### src/rtl/mem_arbiter_if.sv
// mem_arbiter_if: bundle of every signal between the memory arbiter, the two
// caches and the main-memory model.
//
// Handshake (request/ready, level-sensitive):
//   A cache raises its enable(s) with addr/write_data and holds them stable
//   until its one-cycle ready pulse. The arbiter raises out_mem_read_en or
//   out_mem_write_en and holds it with out_mem_addr/out_mem_write_data until
//   memory answers with in_mem_ready. Read data is valid with in_mem_ready.
//
// Ports (signals), grouped by peer:
//   I-cache : in_i_read_en, in_i_addr, out_i_read_data, out_i_ready
//   D-cache : in_d_read_en, in_d_write_en, in_d_addr, in_d_write_data,
//             out_d_read_data, out_d_ready
//   memory  : out_mem_read_en, out_mem_write_en, out_mem_addr,
//             out_mem_write_data, in_mem_read_data, in_mem_ready
//   status  : out_busy, out_grant_d
// Modports: slave = arbiter view, master = environment (caches + memory) view.
interface mem_arbiter_if #(
   parameter int CACHE_LINE_SIZE = 128,
   parameter int ADDR_WIDTH      = 32
);
   logic                       in_i_read_en;
   logic [ADDR_WIDTH-1:0]      in_i_addr;
   logic [CACHE_LINE_SIZE-1:0] out_i_read_data;
   logic                       out_i_ready;

   logic                       in_d_read_en;
   logic                       in_d_write_en;
   logic [ADDR_WIDTH-1:0]      in_d_addr;
   logic [CACHE_LINE_SIZE-1:0] in_d_write_data;
   logic [CACHE_LINE_SIZE-1:0] out_d_read_data;
   logic                       out_d_ready;

   logic                       out_mem_read_en;
   logic                       out_mem_write_en;
   logic [ADDR_WIDTH-1:0]      out_mem_addr;
   logic [CACHE_LINE_SIZE-1:0] out_mem_write_data;
   logic [CACHE_LINE_SIZE-1:0] in_mem_read_data;
   logic                       in_mem_ready;

   logic                       out_busy;
   logic                       out_grant_d;

   modport slave (
      input  in_i_read_en, in_i_addr,
      output out_i_read_data, out_i_ready,
      input  in_d_read_en, in_d_write_en, in_d_addr, in_d_write_data,
      output out_d_read_data, out_d_ready,
      output out_mem_read_en, out_mem_write_en, out_mem_addr, out_mem_write_data,
      input  in_mem_read_data, in_mem_ready,
      output out_busy, out_grant_d
   );

   modport master (
      output in_i_read_en, in_i_addr,
      input  out_i_read_data, out_i_ready,
      output in_d_read_en, in_d_write_en, in_d_addr, in_d_write_data,
      input  out_d_read_data, out_d_ready,
      input  out_mem_read_en, out_mem_write_en, out_mem_addr, out_mem_write_data,
      output in_mem_read_data, in_mem_ready,
      input  out_busy, out_grant_d
   );
endinterface

### src/rtl/mem_arbiter.sv
// mem_arbiter: shares one line-wide main-memory port between the I-cache and
// the D-cache. One transaction at a time: IDLE picks a winner and latches its
// operands, MEM holds the memory strobe until in_mem_ready, DONE pulses the
// owner's ready for one cycle so it can drop its request before re-arbitration.
//
// Ports:
//   clk       : clock, rising edge
//   reset     : synchronous, active-low reset
//   bus       : mem_arbiter_if.slave, all cache/memory/status signals
//   dbg_state : current FSM state (0 IDLE, 1 MEM, 2 DONE)
//
// Build option: define MEM_ARB_ROUND_ROBIN_EN to replace fixed D-over-I
// priority with a last-owner pointer that alternates on simultaneous requests.
module mem_arbiter #(
   parameter int CACHE_LINE_SIZE = 128,
   parameter int ADDR_WIDTH      = 32
) (
   input  logic         clk,
   input  logic         reset,
   mem_arbiter_if.slave bus,
   output logic [1:0]   dbg_state
);

   typedef enum logic [1:0] {
      IDLE = 2'd0,
      MEM  = 2'd1,
      DONE = 2'd2
   } state_t;

   state_t                     state;
   logic                       grant_d;
   logic                       busy;
   logic                       mem_read_en;
   logic                       mem_write_en;
   logic [ADDR_WIDTH-1:0]      mem_addr;
   logic [CACHE_LINE_SIZE-1:0] mem_write_data;
   logic [CACHE_LINE_SIZE-1:0] i_read_data;
   logic [CACHE_LINE_SIZE-1:0] d_read_data;
   logic                       i_ready;
   logic                       d_ready;

   logic d_req;
   logic i_req;
   logic win_d;
   logic win_write;

   assign d_req = bus.in_d_read_en | bus.in_d_write_en;
   assign i_req = bus.in_i_read_en;

`ifdef MEM_ARB_ROUND_ROBIN_EN
   // Last owner: 1 = D. Reset value 0 means D wins the first contest.
   logic last_d;

   // On a tie, the side that did not win last time gets the grant.
   assign win_d = d_req & (~i_req | ~last_d);

   always_ff @(posedge clk) begin
      if (!reset) begin
         last_d <= 1'b0;
      end else if (state == IDLE && (d_req || i_req)) begin
         last_d <= win_d;
      end
   end
`else
   assign win_d = d_req;
`endif

   // read_en together with write_en from D counts as a writeback.
   assign win_write = win_d & bus.in_d_write_en;

   always_ff @(posedge clk) begin
      if (!reset) begin
         state          <= IDLE;
         grant_d        <= 1'b0;
         busy           <= 1'b0;
         mem_read_en    <= 1'b0;
         mem_write_en   <= 1'b0;
         mem_addr       <= '0;
         mem_write_data <= '0;
         i_read_data    <= '0;
         d_read_data    <= '0;
         i_ready        <= 1'b0;
         d_ready        <= 1'b0;
      end else begin
         case (state)
            IDLE: begin
               if (d_req || i_req) begin
                  state        <= MEM;
                  busy         <= 1'b1;
                  grant_d      <= win_d;
                  mem_read_en  <= ~win_write;
                  mem_write_en <= win_write;
                  if (win_d) begin
                     mem_addr       <= bus.in_d_addr;
                     mem_write_data <= bus.in_d_write_data;
                  end else begin
                     mem_addr       <= bus.in_i_addr;
                     mem_write_data <= '0;
                  end
               end
            end

            MEM: begin
               if (bus.in_mem_ready) begin
                  state        <= DONE;
                  mem_read_en  <= 1'b0;
                  mem_write_en <= 1'b0;
                  // The strobe still reflects the op, so it selects the capture.
                  if (mem_read_en) begin
                     if (grant_d) d_read_data <= bus.in_mem_read_data;
                     else         i_read_data <= bus.in_mem_read_data;
                  end
                  if (grant_d) d_ready <= 1'b1;
                  else         i_ready <= 1'b1;
               end
            end

            DONE: begin
               state   <= IDLE;
               busy    <= 1'b0;
               i_ready <= 1'b0;
               d_ready <= 1'b0;
            end

            default: begin
               state        <= IDLE;
               busy         <= 1'b0;
               mem_read_en  <= 1'b0;
               mem_write_en <= 1'b0;
               i_ready      <= 1'b0;
               d_ready      <= 1'b0;
            end
         endcase
      end
   end

   assign bus.out_i_read_data    = i_read_data;
   assign bus.out_i_ready        = i_ready;
   assign bus.out_d_read_data    = d_read_data;
   assign bus.out_d_ready        = d_ready;
   assign bus.out_mem_read_en    = mem_read_en;
   assign bus.out_mem_write_en   = mem_write_en;
   assign bus.out_mem_addr       = mem_addr;
   assign bus.out_mem_write_data = mem_write_data;
   assign bus.out_busy           = busy;
   assign bus.out_grant_d        = grant_d;
   assign dbg_state              = state;

endmodule

### src/flat_wrapper.sv
// flat-port wrapper written by rule: the top's interface ports become plain ports
module mem_arbiter_flat 
#(
   parameter int CACHE_LINE_SIZE = 128,
   parameter int ADDR_WIDTH      = 32
)
  (clk, reset, dbg_state, bus_in_i_read_en, bus_in_i_addr, bus_out_i_read_data, bus_out_i_ready, bus_in_d_read_en, bus_in_d_write_en, bus_in_d_addr, bus_in_d_write_data, bus_out_d_read_data, bus_out_d_ready, bus_out_mem_read_en, bus_out_mem_write_en, bus_out_mem_addr, bus_out_mem_write_data, bus_in_mem_read_data, bus_in_mem_ready, bus_out_busy, bus_out_grant_d);
  mem_arbiter_if #(.CACHE_LINE_SIZE(CACHE_LINE_SIZE), .ADDR_WIDTH(ADDR_WIDTH)) bus_i ();
  input  logic clk;
  input  logic reset;
  output logic [1:0] dbg_state;
  input wire logic [$bits(bus_i.in_i_read_en)-1:0] bus_in_i_read_en;
  input wire logic [$bits(bus_i.in_i_addr)-1:0] bus_in_i_addr;
  output wire logic [$bits(bus_i.out_i_read_data)-1:0] bus_out_i_read_data;
  output wire logic [$bits(bus_i.out_i_ready)-1:0] bus_out_i_ready;
  input wire logic [$bits(bus_i.in_d_read_en)-1:0] bus_in_d_read_en;
  input wire logic [$bits(bus_i.in_d_write_en)-1:0] bus_in_d_write_en;
  input wire logic [$bits(bus_i.in_d_addr)-1:0] bus_in_d_addr;
  input wire logic [$bits(bus_i.in_d_write_data)-1:0] bus_in_d_write_data;
  output wire logic [$bits(bus_i.out_d_read_data)-1:0] bus_out_d_read_data;
  output wire logic [$bits(bus_i.out_d_ready)-1:0] bus_out_d_ready;
  output wire logic [$bits(bus_i.out_mem_read_en)-1:0] bus_out_mem_read_en;
  output wire logic [$bits(bus_i.out_mem_write_en)-1:0] bus_out_mem_write_en;
  output wire logic [$bits(bus_i.out_mem_addr)-1:0] bus_out_mem_addr;
  output wire logic [$bits(bus_i.out_mem_write_data)-1:0] bus_out_mem_write_data;
  input wire logic [$bits(bus_i.in_mem_read_data)-1:0] bus_in_mem_read_data;
  input wire logic [$bits(bus_i.in_mem_ready)-1:0] bus_in_mem_ready;
  output wire logic [$bits(bus_i.out_busy)-1:0] bus_out_busy;
  output wire logic [$bits(bus_i.out_grant_d)-1:0] bus_out_grant_d;
  assign bus_i.in_i_read_en = bus_in_i_read_en;
  assign bus_i.in_i_addr = bus_in_i_addr;
  assign bus_out_i_read_data = bus_i.out_i_read_data;
  assign bus_out_i_ready = bus_i.out_i_ready;
  assign bus_i.in_d_read_en = bus_in_d_read_en;
  assign bus_i.in_d_write_en = bus_in_d_write_en;
  assign bus_i.in_d_addr = bus_in_d_addr;
  assign bus_i.in_d_write_data = bus_in_d_write_data;
  assign bus_out_d_read_data = bus_i.out_d_read_data;
  assign bus_out_d_ready = bus_i.out_d_ready;
  assign bus_out_mem_read_en = bus_i.out_mem_read_en;
  assign bus_out_mem_write_en = bus_i.out_mem_write_en;
  assign bus_out_mem_addr = bus_i.out_mem_addr;
  assign bus_out_mem_write_data = bus_i.out_mem_write_data;
  assign bus_i.in_mem_read_data = bus_in_mem_read_data;
  assign bus_i.in_mem_ready = bus_in_mem_ready;
  assign bus_out_busy = bus_i.out_busy;
  assign bus_out_grant_d = bus_i.out_grant_d;
  mem_arbiter #(.CACHE_LINE_SIZE(CACHE_LINE_SIZE), .ADDR_WIDTH(ADDR_WIDTH)) u_core (.clk(clk), .reset(reset), .bus(bus_i), .dbg_state(dbg_state));
endmodule
### config.mk
export PLATFORM = asap7
export DESIGN_NAME = mem_arbiter_flat
export DESIGN_NICKNAME = d
export VERILOG_FILES = /design/src/rtl/mem_arbiter_if.sv /design/src/rtl/mem_arbiter.sv /design/src/flat_wrapper.sv
export SDC_FILE = /design/constraint.sdc
export NUM_CORES = 1
export LEC_CHECK = 0
export ABC_CLOCK_PERIOD_IN_PS = 290
export BUFFER_PORTS_ARGS = -buffer_cell BUFx2_ASAP7_75t_R
export CAP_MARGIN = 20
export CORE_AREA = 1 1 24.6 24.8
export CORNER = BC
export DETAILED_ROUTE_END_ITERATION = 10
export DIE_AREA = 0 0 25.6 25.8
export PLACE_DENSITY = 0.82
export SYNTH_ARGS = -nofsm -noshare
export SYNTH_HDL_FRONTEND = slang
export SYNTH_SLANG_ARGS = --single-unit
export TNS_END_PERCENT = 1
### constraint.sdc
# times in ps, capacitances in fF
create_clock -name clk -period 290 [get_ports clk]
set_input_delay 29 -clock clk [delete_from_list [all_inputs] [get_ports clk]]
set_output_delay 29 -clock clk [all_outputs]
set_load 3 [all_outputs]
==> Flow_metrics.wiki, run 1 <==
{| class="wikitable"
! Metric !! Value
|-
| Arrival time of the worst setup path || 328 ps
|-
| Sequential cell area fraction in the yosys report || 0.488
|-
| Total M3 wirelength after detailed routing || 4.54 mm
|-
| Portion of the clock cycle consumed by the worst path in the final layout || 0.907
|-
| Pin slew with the least headroom to its limit || between 200 and 250 ps
|-
| Clock skew after layout || 12.4 ps
|-
| Clock latency reported for the late side of the worst-skew pair || roughly 76 ps
|-
| Drc violations || 0
|-
| Launch point of the critical path || u_core.dbg_state[1]$_SDFFE_PN0P_
|-
| Critical path's most frequent cell || AND2x2_ASAP7_75t_R
|-
| Nets in the synthesized netlist || between 2000 and 2500
|-
| Count of input and output buffers || 749
|-
| Placed cell area || around 300 um^2
|-
| Number of placed cells counting well taps || 2730
|-
| Starting utilization of the core area || 0.458
|-
| Async SR Flop Fraction || 0
|-
| Delay of the slowest critical-path stage || 59 ps
|-
| Category of the worst setup path capture point || flop
|-
| GRT Overall Usage || 0.146
|-
| Filler-free cell count of the finished design || ~3600
|-
| Vias/cell || 7.25
|-
| Yosys cell types || 21
|-
| Deepest level of the CTS H-tree || 1
|-
| Worst Path Required || 355 ps
|-
| Number of warnings reported in the yosys synthesis log || 1
|-
| Total global routing overflow || 0
|-
| Reg2reg path depth || 6
|-
| Unrepaired setup endpoints after global routing || no
|-
| DRC marker count from the first detailed-route iteration || around 770
|-
| Accumulated negative setup slack || 0 ps
|-
| Final Setup Violations || 0
|-
| Worst Setup Path Type || reg -> reg
|-
| Power consumption || 5.14 mW
|-
| Final count of pins violating max slew || 0
|-
| Cell chain of the critical path || AND2x2, OAI21x1, BUFx6f, AO32x1, BUFx2, AND2x2
|-
| P per Cell Area || 13900 mW/mm^2
|-
| Area growth from synthesis to final layout || 45.8%
|-
| M4 Wirelength || between 1.5 and 2 mm
|-
| Number of hold-slack violations in the final timing report || 0
|-
| Smallest hold slack || 3.18 ps
|-
| TritonCTS clock tree || done
|-
| Timing-limited maximum frequency || 3.80 GHz
|-
| Static leakage || 234 nW
|-
| Clock tree buffer depth || 3
|-
| WL final || 9.51 mm
|-
| Clock transition at the registers of the reported paths || 17 ps
|-
| Peak supply drop || 6.56 mV
|-
| RR Startpoint || u_core.dbg_state[1]$_SDFFE_PN0P_
|-
| Post-route minimum period || between 200 and 300 ps
|-
| Vertical die dimension || about 26 um
|-
| Number of buffers inserted during clock tree synthesis || 22
|-
| Vias || 26100
|-
| Number of nets with antenna violations after detailed routing || 0
|-
| Number of global-route vias before repair || ~23000
|-
| Global-route wire length before repair || 12.4 mm
|-
| M2 Wirelength || 2.59 mm
|-
| Full die area || 660 um^2
|-
| Routability congestion estimate from global placement || 0.644
|-
| Core Box Area || 553 um^2
|-
| Share of the core filled with cells || 0.668
|-
| Critical path depth || 6
|-
| Most used standard cells in the synthesized netlist || DFFHQNx1_ASAP7_75t_R (424), INVx1_ASAP7_75t_R (422), OA211x2_ASAP7_75t_R (257)
|-
| Category of the worst setup path launch point || flop
|-
| Number of iterations in the first detailed-routing pass || 5
|-
| Cell at the root of the clock tree || BUFx8_ASAP7_75t_R
|-
| Leading post-synthesis cells by cell area || DFFHQNx1_ASAP7_75t_R (49%), OA211x2_ASAP7_75t_R (12%), NAND2x1_ASAP7_75t_R (8.8%)
|-
| Detailed-route wire length per cell || 2.63 um
|-
| Dominant cell by count in the synthesized netlist || DFFHQNx1_ASAP7_75t_R
|-
| Min-Delay Path Class || in -> reg
|-
| CP bufs+invs || 2
|-
| Post-CTS Setup Repair Bufs || 0
|-
| Worst Setup Slack, final || 27.1 ps
|-
| Count of inserted antenna diode cells || 0
|-
| Count of mapped cells out of synthesis || 1932
|-
| Post-placement setup slack || 54.0 ps
|-
| Number of rows in the core area || 87
|-
| Cell type of the slowest stage on the worst timing path || DFFHQNx1_ASAP7_75t_R
|-
| Critical path capture point || u_core.bus.out_mem_write_data[99]$_SDFFE_PN0P_
|-
| Endpoint of the worst-slack reg-to-reg timing path || u_core.bus.out_mem_write_data[99]$_SDFFE_PN0P_
|-
| Detailed-placement wirelength estimate || between 5 and 6 mm
|-
| Critical path peak fanout || 63
|-
| Outcome || complete, no violations
|-
| Slew HR || 0.359
|-
| Final nets || 3745
|-
| Number of ports placed on the die boundary || between 700 and 800
|-
| Post-Syn Area per Cell || 0.131 um^2
|-
| Largest area contributor in the netlist || DFFHQNx1_ASAP7_75t_R
|-
| Die width || 25.6 um
|-
| # Max-Cap Violations || 0
|-
| Flip-flop and latch count after synthesis || approximately 420
|-
| Fraction of synthesized cell area taken by the top area cell type || 0.488
|-
| Post-synthesis cell area || 253 um^2
|-
| Sinks on Clock Net || 424
|-
| Fraction of final layout cells with drive strength greater than 1 || 0.628
|-
| Post-route cell area || about 370 um^2
|-
| Cell family contributing the most delay on the critical path || compound AO/OA/AOI/OAI gates
|-
| Setup slack on the worst flop-to-flop path || 27 ps
|-
| Primary FF master, synth || DFFHQNx1_ASAP7_75t_R
|-
| Maximum number of pins on one net before global-route repair || about 130
|}
flip-flops by register name (all words and copies together), names as in the netlist:
register / cells
u_core.bus.out_d_read_data: 128
u_core.bus.out_mem_write_data: 128
u_core.bus.out_mem_addr: 32
u_core.bus.out_busy: 1
u_core.dbg_state: 2
u_core.bus.out_i_read_data: 128
u_core.bus.out_mem_write_en: 1
u_core.bus.out_grant_d: 1
u_core.bus.out_mem_read_en: 1
u_core.bus.out_i_ready: 1
u_core.bus.out_d_ready: 1
repair_timing:
item,4_1_cts,5_1_grt
hold buffers,556,283
setup endpoints to repair,0,0
hold endpoints to repair,422,156
resized for setup,0,0
layout by cell type, fill, tap and decap left out, types with 3 or more instances in the layout:
master / Yosys / layout
BUFx16f_ASAP7_75t_R: 0 / 20
AND3x1_ASAP7_75t_R: 5 / 5
AO32x1_ASAP7_75t_R: 130 / 130
DFFHQNx1_ASAP7_75t_R: 424 / 424
NOR2x1_ASAP7_75t_R: 3 / 3
OA211x2_ASAP7_75t_R: 257 / 257
BUFx4f_ASAP7_75t_R: 2 / 3
BUFx2_ASAP7_75t_R: 89 / 1593
AO21x1_ASAP7_75t_R: 34 / 34
NAND2x1_ASAP7_75t_R: 256 / 256
BUFx8_ASAP7_75t_R: 0 / 3
OA21x2_ASAP7_75t_R: 67 / 67
INVx1_ASAP7_75t_R: 422 / 422
BUFx3_ASAP7_75t_R: 32 / 29
AND2x2_ASAP7_75t_R: 164 / 164
BUFx6f_ASAP7_75t_R: 14 / 7
per-layer routing:
metal	part of all wire	global-route usage
M3	0.48	0.288
M2	0.27	0.298
M5	0.060	0.0490
M6	0.00032	0
M4	0.19	0.0796
M7	0	0
worst min-delay path by stage:
stage                                        from                                              to  depth (start not counted)
after detailed placement         bus_in_mem_ready                u_core.dbg_state[1]$_SDFFE_PN0P_                          2
final                            bus_in_mem_ready                u_core.dbg_state[0]$_SDFFE_PN0P_                          5
after floorplan                  bus_in_mem_ready                u_core.dbg_state[1]$_SDFFE_PN0P_                          1
after global placement           bus_in_mem_ready                u_core.dbg_state[1]$_SDFFE_PN0P_                          2
after CTS                       bus_in_d_addr[18]        u_core.bus.out_mem_addr[18]$_SDFFE_PN0P_                          3
after global routing      bus_in_d_write_data[14]  u_core.bus.out_mem_write_data[14]$_SDFFE_PN0P_                          4
power by group:
| group | internal, mW | switching (mW) | leakage (nW) |
|---|---|---|---|
| Sequential | 2.35 | 0.0501 | 69.4 |
| Combinational | 0.587 | 0.529 | 155 |
| Clock | 0.817 | 0.809 | 8.69 |
| Total | 3.75 | 1.39 | 234 |
kinds of logic (layout without fill, tap and decap cells):
| group | count (synthesis) | after routing | synth area share |
|---|---|---|---|
| simple gates | 433 | 433 | 0.150 |
| buf+inv | 586 | 2088 | 0.144 |
| flops | 424 | 424 | 0.488 |
| compound gates | 489 | 489 | 0.218 |
final cells by class:
class	instances	area, um^2
Fill cell	1761	184
Sequential cell	424	124
Timing Repair Buffer	1624	119
Multi-Input combinational cell	922	93.0
Inverter	425	18.7
Clock buffer	34	8.40
Tap cell	174	5.07
Clock inverter	5	1.02
worst min-delay path, cell delays in order:
cell and delay [ps]:
BUFx2_ASAP7_75t_R 11, BUFx2_ASAP7_75t_R 16, INVx2_ASAP7_75t_R 7, AND3x1_ASAP7_75t_R 12
OA21x2_ASAP7_75t_R 15
Note: power is estimated with default switching activity, not from simulation.
==> inputs of run 2 (changes only) <==
--- a/config.mk
+++ b/config.mk
@@ -8,11 +8,14 @@
 export ABC_CLOCK_PERIOD_IN_PS = 290
 export BUFFER_PORTS_ARGS = -buffer_cell BUFx2_ASAP7_75t_R
 export CAP_MARGIN = 20
-export CORE_AREA = 1 1 24.6 24.8
+export CELL_PAD_IN_SITES_DETAIL_PLACEMENT = 0
+export CELL_PAD_IN_SITES_GLOBAL_PLACEMENT = 1
+export CORE_ASPECT_RATIO = 0.75
+export CORE_MARGIN = 1
+export CORE_UTILIZATION = 41
 export CORNER = BC
 export DETAILED_ROUTE_END_ITERATION = 10
-export DIE_AREA = 0 0 25.6 25.8
-export PLACE_DENSITY = 0.82
+export PLACE_DENSITY = 0.93
 export SYNTH_ARGS = -nofsm -noshare
 export SYNTH_HDL_FRONTEND = slang
 export SYNTH_SLANG_ARGS = --single-unit
==> Flow_metrics.wiki, run 2 (synthesis gave the netlist of run 1 again) <==
{| class="wikitable"
! Metric !! Value
|-
| Global-route track usage on M3 || 0.243 (was 0.288)
|-
| Number of hold-slack violations in the final timing report || 0 (unchanged)
|-
| Cell at the root of the clock tree || BUFx8_ASAP7_75t_R (unchanged)
|-
| Unrepaired setup endpoints after global routing || no (unchanged)
|-
| Number of rows in the core area || 79 (was 87)
|-
| Worst Path Required || 360 ps (was 355 ps)
|-
| Number of iterations in the first detailed-routing pass || 5 (unchanged)
|-
| Count of input and output buffers || 749 (unchanged)
|-
| GRT Overall Usage || 0.124 (was 0.146)
|-
| Min-Delay Path Class || in -> reg (unchanged)
|-
| P per Cell Area || 14100 mW/mm^2 (was 13900 mW/mm^2)
|-
| Starting utilization of the core area || 0.415 (was 0.458)
|-
| Number of nets with antenna violations after detailed routing || 0 (unchanged)
|-
| Part of the total power dissipated in sequential elements || 0.453 (was 0.466)
|-
| Internal Pwr Total || 3.91 mW (was 3.75 mW)
|-
| Post-placement setup slack || 65.2 ps (was 54.0 ps)
|-
| Deepest level of the CTS H-tree || 1 (unchanged)
|-
| Critical path peak fanout || 120 (was 63)
|-
| Accumulated negative setup slack || 0 ps (unchanged)
|-
| Detailed-placement wirelength estimate || 5.25 mm (was 5.18 mm)
|-
| Arrival time of the worst setup path || 325 ps (was 328 ps)
|-
| Category of the worst setup path capture point || flop (unchanged)
|-
| Commonest non-fill, non-tap cell in the layout || BUFx2_ASAP7_75t_R (unchanged)
|-
| Vias || 25000 (was 26100)
|-
| Category of the worst setup path launch point || flop (unchanged)
|-
| Post-CTS Setup Repair Bufs || 0 (unchanged)
|-
| Fraction of final layout cells with drive strength greater than 1 || 0.634 (was 0.628)
|-
| Net switching power || 1.35 mW (was 1.39 mW)
|-
| Number of ports placed on the die boundary || 750 (unchanged)
|-
| Cell chain of the critical path || AND2x2, OAI21x1, BUFx6f, AO32x1, BUFx2, AND2x2 (unchanged)
|-
| Number of fill cells in the layout || 2399 (was 1761)
|-
| Die width || 30.7 um (was 25.6 um)
|-
| Core Box Area || 610 um^2 (was 553 um^2)
|-
| Area growth from synthesis to final layout || 48.0% (was 45.8%)
|-
| Outcome || complete, no violations (unchanged)
|-
| Clock network power share || 0.342 (was 0.316)
|-
| Worst Setup Path Type || reg -> reg (unchanged)
|-
| Sinks on Clock Net || 424 (unchanged)
|-
| Slew HR || 0.434 (was 0.359)
|-
| Final count of pins violating max slew || 0 (unchanged)
|-
| Maximum number of pins on one net before global-route repair || 121 (was 131)
|-
| Clock latency reported for the late side of the worst-skew pair || 72 ps (was 76 ps)
|-
| Portion of the clock cycle consumed by the worst path in the final layout || 0.878 (was 0.907)
|-
| Logic pwr share || 0.205 (was 0.217)
|-
| Full die area || 722 um^2 (was 660 um^2)
|-
| Vertical die dimension || 23.5 um (was 25.8 um)
|-
| M2 layer usage reported by global route || 0.244 (was 0.298)
|-
| Routing usage on M4 || 0.0718 (was 0.0796)
|-
| Final nets || 3792 (was 3745)
|-
| Leading cell types in the layout, fill and taps excluded || BUFx2_ASAP7_75t_R (1636), DFFHQNx1_ASAP7_75t_R (424), INVx1_ASAP7_75t_R (422) (was BUFx2_ASAP7_75t_R (1593), DFFHQNx1_ASAP7_75t_R (424), INVx1_ASAP7_75t_R (422))
|-
| Cell type of the slowest stage on the worst timing path || DFFHQNx1_ASAP7_75t_R (unchanged)
|-
| Detailed-route wire length per cell || 2.36 um (was 2.63 um)
|-
| Clock transition at the registers of the reported paths || 15 ps (was 17 ps)
|-
| Peak supply drop || 5.73 mV (was 6.56 mV)
|-
| Drc violations || 0 (unchanged)
|-
| Timing-limited maximum frequency || 3.93 GHz (was 3.80 GHz)
|-
| WL final || 8.69 mm (was 9.51 mm)
|-
| DRC marker count from the first detailed-route iteration || 628 (was 771)
|-
| Vias/cell || 6.80 (was 7.25)
|-
| Clock tree buffer depth || 3 (unchanged)
|-
| Number of buffers inserted during clock tree synthesis || 22 (unchanged)
|-
| Worst Setup Slack, final || 35.2 ps (was 27.1 ps)
|-
| Delay of the slowest critical-path stage || 59 ps (about the same)
|-
| Switching power as a share of total power || 0.257 (was 0.270)
|-
| Final Setup Violations || 0 (unchanged)
|-
| # Max-Cap Violations || 0 (unchanged)
|-
| Routing layer with the top usage in global route || M2 (unchanged)
|-
| Static leakage || 239 nW (was 234 nW)
|-
| Number of global-route vias before repair || 22000 (was 22500)
|-
| TritonCTS clock tree || done (unchanged)
|-
| Count of inserted antenna diode cells || 0 (unchanged)
|-
| Routability congestion estimate from global placement || 0.610 (was 0.644)
|-
| Clock skew after layout || 9.61 ps (was 12.4 ps)
|-
| Critical path's most frequent cell || AND2x2_ASAP7_75t_R (unchanged)
|-
| Global-route wire length before repair || 11.6 mm (was 12.4 mm)
|-
| Pin slew with the least headroom to its limit || 181 ps (was 205 ps)
|-
| Post-route minimum period || 255 ps (was 263 ps)
|-
| Total global routing overflow || 0 (unchanged)
|}
==> run 2: power by group through the flow <==
stage                     Sequential (mW)  Combinational, mW  Clock, mW
after floorplan                      2.46              0.541          0
after global placement               2.46              0.768          0
after detailed placement             2.46              0.776          0
after CTS                            2.39              0.942       1.80
after global routing                 2.39               1.11       1.86
final                                2.39               1.08       1.80
==> run 2: worst paths after layout <==
path | cells after the start | from | endpoint | slack (ps)
setup / recovery | 6 | u_core.dbg_state[1]$_SDFFE_PN0P_ | u_core.bus.out_mem_write_data[99]$_SDFFE_PN0P_ | 35
hold / removal | 4 | bus_in_mem_read_data[35] | u_core.bus.out_d_read_data[35]$_SDFFE_PN0P_ | 3
setup reg to reg | 6 | u_core.dbg_state[1]$_SDFFE_PN0P_ | u_core.bus.out_mem_write_data[99]$_SDFFE_PN0P_ | 35
hold reg to reg | 2 | u_core.bus.out_d_ready$_SDFFE_PN0P_ | u_core.bus.out_d_ready$_SDFFE_PN0P_ | 53
==> run 2: layout make-up <==
class	instances	area (um^2)	share of cell area
Clock inverter	5	0.437	0.00117
Multi-Input combinational cell	922	93.0	0.248
Tap cell	198	5.77	0.0154
Sequential cell	424	124	0.330
Timing Repair Buffer	1671	123	0.328
Clock buffer	35	10.0	0.0267
Inverter	425	18.7	0.0498
==> run 2: worst max-delay path: cells and delay by family, from the launching register on <==
family | cells | cell delay (ps)
flops | 1 | 59
compound gates | 2 | 63
simple gates | 2 | 38
buf+inv | 2 | 44
==> run 2: routing by layer <==
metal | part of all wire | up-vias | wire length, um
M1 | - | 9311 | -
M2 | 0.29 | 12600 | 2510
M3 | 0.49 | 2496 | 4220
M4 | 0.16 | 570 | 1380
M5 | 0.066 | 6 | 577
M6 | 0 | 0 | 0
M7 | 0 | - | 0
==> run 2: metrics by stage <==
stage / total power [mW] / instances / hold WS (ps) / cell area (um^2) / utilization
6_report: 5.27 / 3680 / 3.49 / 375 / 0.614
5_1_grt: 5.35 / 3680 / -1.99 / 375 / 0.614
4_1_cts: 5.13 / 3355 / -24.2 / 351 / 0.575
3_5_place_dp: 3.24 / 2754 / 47.9 / 300 / 0.491
3_3_place_gp: 3.23 / 2754 / 47.5 / 300 / 0.491
2_1_floorplan: 3.00 / 1932 / 29.7 / 253 / -
==> run 2: timing repair <==
item	in CTS	in global routing
gates resized for setup	0	0
hold buffers	561	325
hold endpoints to repair	422	157
==> inputs of run 3 (changes only) <==
--- a/config.mk
+++ b/config.mk
@@ -14,8 +14,11 @@
 export CORE_MARGIN = 1
 export CORE_UTILIZATION = 41
 export CORNER = BC
+export CTS_CLUSTER_SIZE = 8
 export DETAILED_ROUTE_END_ITERATION = 10
+export GPL_ROUTABILITY_DRIVEN = 0
 export PLACE_DENSITY = 0.93
+export RECOVER_POWER = 25
 export SYNTH_ARGS = -nofsm -noshare
 export SYNTH_HDL_FRONTEND = slang
 export SYNTH_SLANG_ARGS = --single-unit
==> Flow_metrics.wiki, run 3 (synthesis gave the netlist of run 1 again) <==
{| class="wikitable"
! Metric !! Value
|-
| Unrepaired setup endpoints after global routing || no (unchanged)
|-
| Reg2reg path depth || 6 (unchanged)
|-
| RR Startpoint || u_core.dbg_state[1]$_SDFFE_PN0P_ (unchanged)
|-
| M4 Wirelength || 1.48 mm (was 1.38 mm)
|-
| Vias || 25700 (was 25000)
|-
| Deepest level of the CTS H-tree || 2 (was 1)
|-
| Vias/cell || 6.85 (was 6.80)
|-
| Setup slack on the worst flop-to-flop path || 28 ps (was 35 ps)
|-
| Clock transition at the registers of the reported paths || 9 ps (was 15 ps)
|-
| Portion of the clock cycle consumed by the worst path in the final layout || 0.902 (was 0.878)
|-
| Commonest non-fill, non-tap cell in the layout || BUFx2_ASAP7_75t_R (unchanged)
|-
| Post-route minimum period || 262 ps (was 255 ps)
|-
| Count of inserted antenna diode cells || 0 (unchanged)
|-
| Number of ports placed on the die boundary || 750 (unchanged)
|-
| Cell at the root of the clock tree || BUFx8_ASAP7_75t_R (unchanged)
|-
| Core Box Area || 610 um^2 (unchanged)
|-
| Sinks on Clock Net || 424 (unchanged)
|-
| Outcome || complete, no violations (unchanged)
|-
| Accumulated negative setup slack || 0 ps (unchanged)
|-
| TritonCTS clock tree || done (unchanged)
|-
| Critical path peak fanout || 53 (was 120)
|-
| Number of rows in the core area || 79 (unchanged)
|-
| Full die area || 722 um^2 (unchanged)
|-
| Category of the worst setup path capture point || flop (unchanged)
|-
| Peak supply drop || 8.85 mV (was 5.73 mV)
|-
| Min-Delay Path Class || in -> reg (unchanged)
|-
| Timing-limited maximum frequency || 3.82 GHz (was 3.93 GHz)
|-
| Total global routing overflow || 0 (unchanged)
|-
| Detailed-route wire length per cell || 2.38 um (was 2.36 um)
|-
| Count of input and output buffers || 749 (unchanged)
|-
| Category of the worst setup path launch point || flop (unchanged)
|-
| P per Cell Area || 16300 mW/mm^2 (was 14100 mW/mm^2)
|-
| M2 Wirelength || 2.57 mm (was 2.51 mm)
|-
| Starting utilization of the core area || 0.415 (unchanged)
|-
| Filler-free cell count of the finished design || 3748 (was 3680)
|-
| Arrival time of the worst setup path || 324 ps (was 325 ps)
|-
| Clock latency reported for the late side of the worst-skew pair || 77 ps (was 72 ps)
|-
| Detailed-placement wirelength estimate || 5.25 mm (unchanged)
|-
| Number of global-route vias before repair || 22400 (was 22000)
|-
| Total M3 wirelength after detailed routing || 4.24 mm (was 4.22 mm)
|-
| Final nets || 3876 (was 3792)
|-
| Final Setup Violations || 0 (unchanged)
|-
| Clock tree buffer depth || 3 (unchanged)
|-
| Static leakage || 249 nW (was 239 nW)
|-
| Area growth from synthesis to final layout || 52.5% (was 48.0%)
|-
| GRT Overall Usage || 0.127 (was 0.124)
|-
| Die width || 30.7 um (unchanged)
|-
| Launch point of the critical path || u_core.dbg_state[1]$_SDFFE_PN0P_ (unchanged)
|-
| WL final || 8.90 mm (was 8.69 mm)
|-
| Drc violations || 0 (unchanged)
|-
| Number of placed cells counting well taps || 2754 (unchanged)
|-
| Clock skew after layout || 7.65 ps (was 9.61 ps)
|-
| Start point of the worst min-delay path || bus_in_d_write_data[53] (was bus_in_mem_read_data[35])
|-
| DRC marker count from the first detailed-route iteration || 673 (was 628)
|-
| Maximum number of pins on one net before global-route repair || 121 (unchanged)
|-
| Worst Path Required || 353 ps (was 360 ps)
|-
| Number of iterations in the first detailed-routing pass || 4 (was 5)
|-
| Post-CTS Setup Repair Bufs || 0 (unchanged)
|-
| # hold bufs at CTS || 564 (was 561)
|-
| Pin slew with the least headroom to its limit || 168 ps (was 181 ps)
|-
| Final count of pins violating max slew || 0 (unchanged)
|-
| Worst Setup Path Type || reg -> reg (unchanged)
|-
| # Max-Cap Violations || 0 (unchanged)
|-
| Number of hold-slack violations in the final timing report || 0 (unchanged)
|-
| Number of nets with antenna violations after detailed routing || 0 (unchanged)
|-
| Fraction of final layout cells with drive strength greater than 1 || 0.641 (was 0.634)
|-
| Global-route wire length before repair || 11.9 mm (was 11.6 mm)
|-
| Slew HR || 0.474 (was 0.434)
|-
| Hold depth || 5 (was 4)
|-
| Post-CTS Resized || 0 (unchanged)
|-
| Vertical die dimension || 23.5 um (unchanged)
|-
| Leading cell types in the layout, fill and taps excluded || BUFx2_ASAP7_75t_R (1682), DFFHQNx1_ASAP7_75t_R (424), INVx1_ASAP7_75t_R (422) (was BUFx2_ASAP7_75t_R (1636), DFFHQNx1_ASAP7_75t_R (424), INVx1_ASAP7_75t_R (422))
|-
| Number of buffers inserted during clock tree synthesis || 58 (was 22)
|}
## run 3: cell types whose count changed in the layout (fill, tap and decap cells not counted), sizes merged
cell,previous run,this run
BUF,1706,1777
CKINVDC,0,1
INV,430,426
## run 3: worst max-delay path, cell delays in order, from the launching register on
cell,delay (ps)
DFFHQNx1_ASAP7_75t_R,57
INVx4_ASAP7_75t_R,8
OR5x2_ASAP7_75t_R,51
BUFx6f_ASAP7_75t_R,28
NAND2x1_ASAP7_75t_R,24
OA211x2_ASAP7_75t_R,23
BUFx2_ASAP7_75t_R,13
## run 3: area by class of cell
cell class	instances	area, um^2
sequential	424	124
fill	2214	224
clock buffer	58	17.9
multi-input combinational	922	93.0
tap	198	5.77
clock inverter	2	0.700
timing repair buffer	1719	127
inverter	425	18.7
## run 3: routing by layer
metal,share of wire,vias up,GRT usage
M6,0,0,0
M2,0.29,12900,0.251
M5,0.068,4,0.0527
M4,0.17,635,0.0762
M1,-,9463,-
M3,0.48,2647,0.247
M7,0,-,0
## run 3: final timing paths
path                                               endpoint
max             u_core.bus.out_d_read_data[61]$_SDFFE_PN0P_
min          u_core.bus.out_mem_write_data[53]$_SDFFE_PN0P_
max reg2reg     u_core.bus.out_d_read_data[61]$_SDFFE_PN0P_
min reg2reg             u_core.bus.out_d_ready$_SDFFE_PN0P_
## run 3: through the flow
| step | setup WS, ps | area [um^2] | hold WS (ps) | power, mW | util |
|---|---|---|---|---|---|
| floorplan | 103 | 253 | 29.7 | 3.00 | - |
| global placement | 68.1 | 300 | 47.5 | 3.23 | 0.491 |
| detailed placement | 65.2 | 300 | 47.9 | 3.24 | 0.491 |
| CTS | 56.5 | 359 | -27.8 | 6.10 | 0.588 |
| global route | 37.0 | 386 | -0.900 | 6.40 | 0.633 |
| finish | 28.3 | 386 | 2.25 | 6.29 | 0.633 |
## run 3: report_power, final
| part | switching [mW] | internal, mW |
|---|---|---|
| clock | 0.995 | 1.78 |
| sequential | 0.0443 | 2.37 |
| combinational | 0.508 | 0.593 |
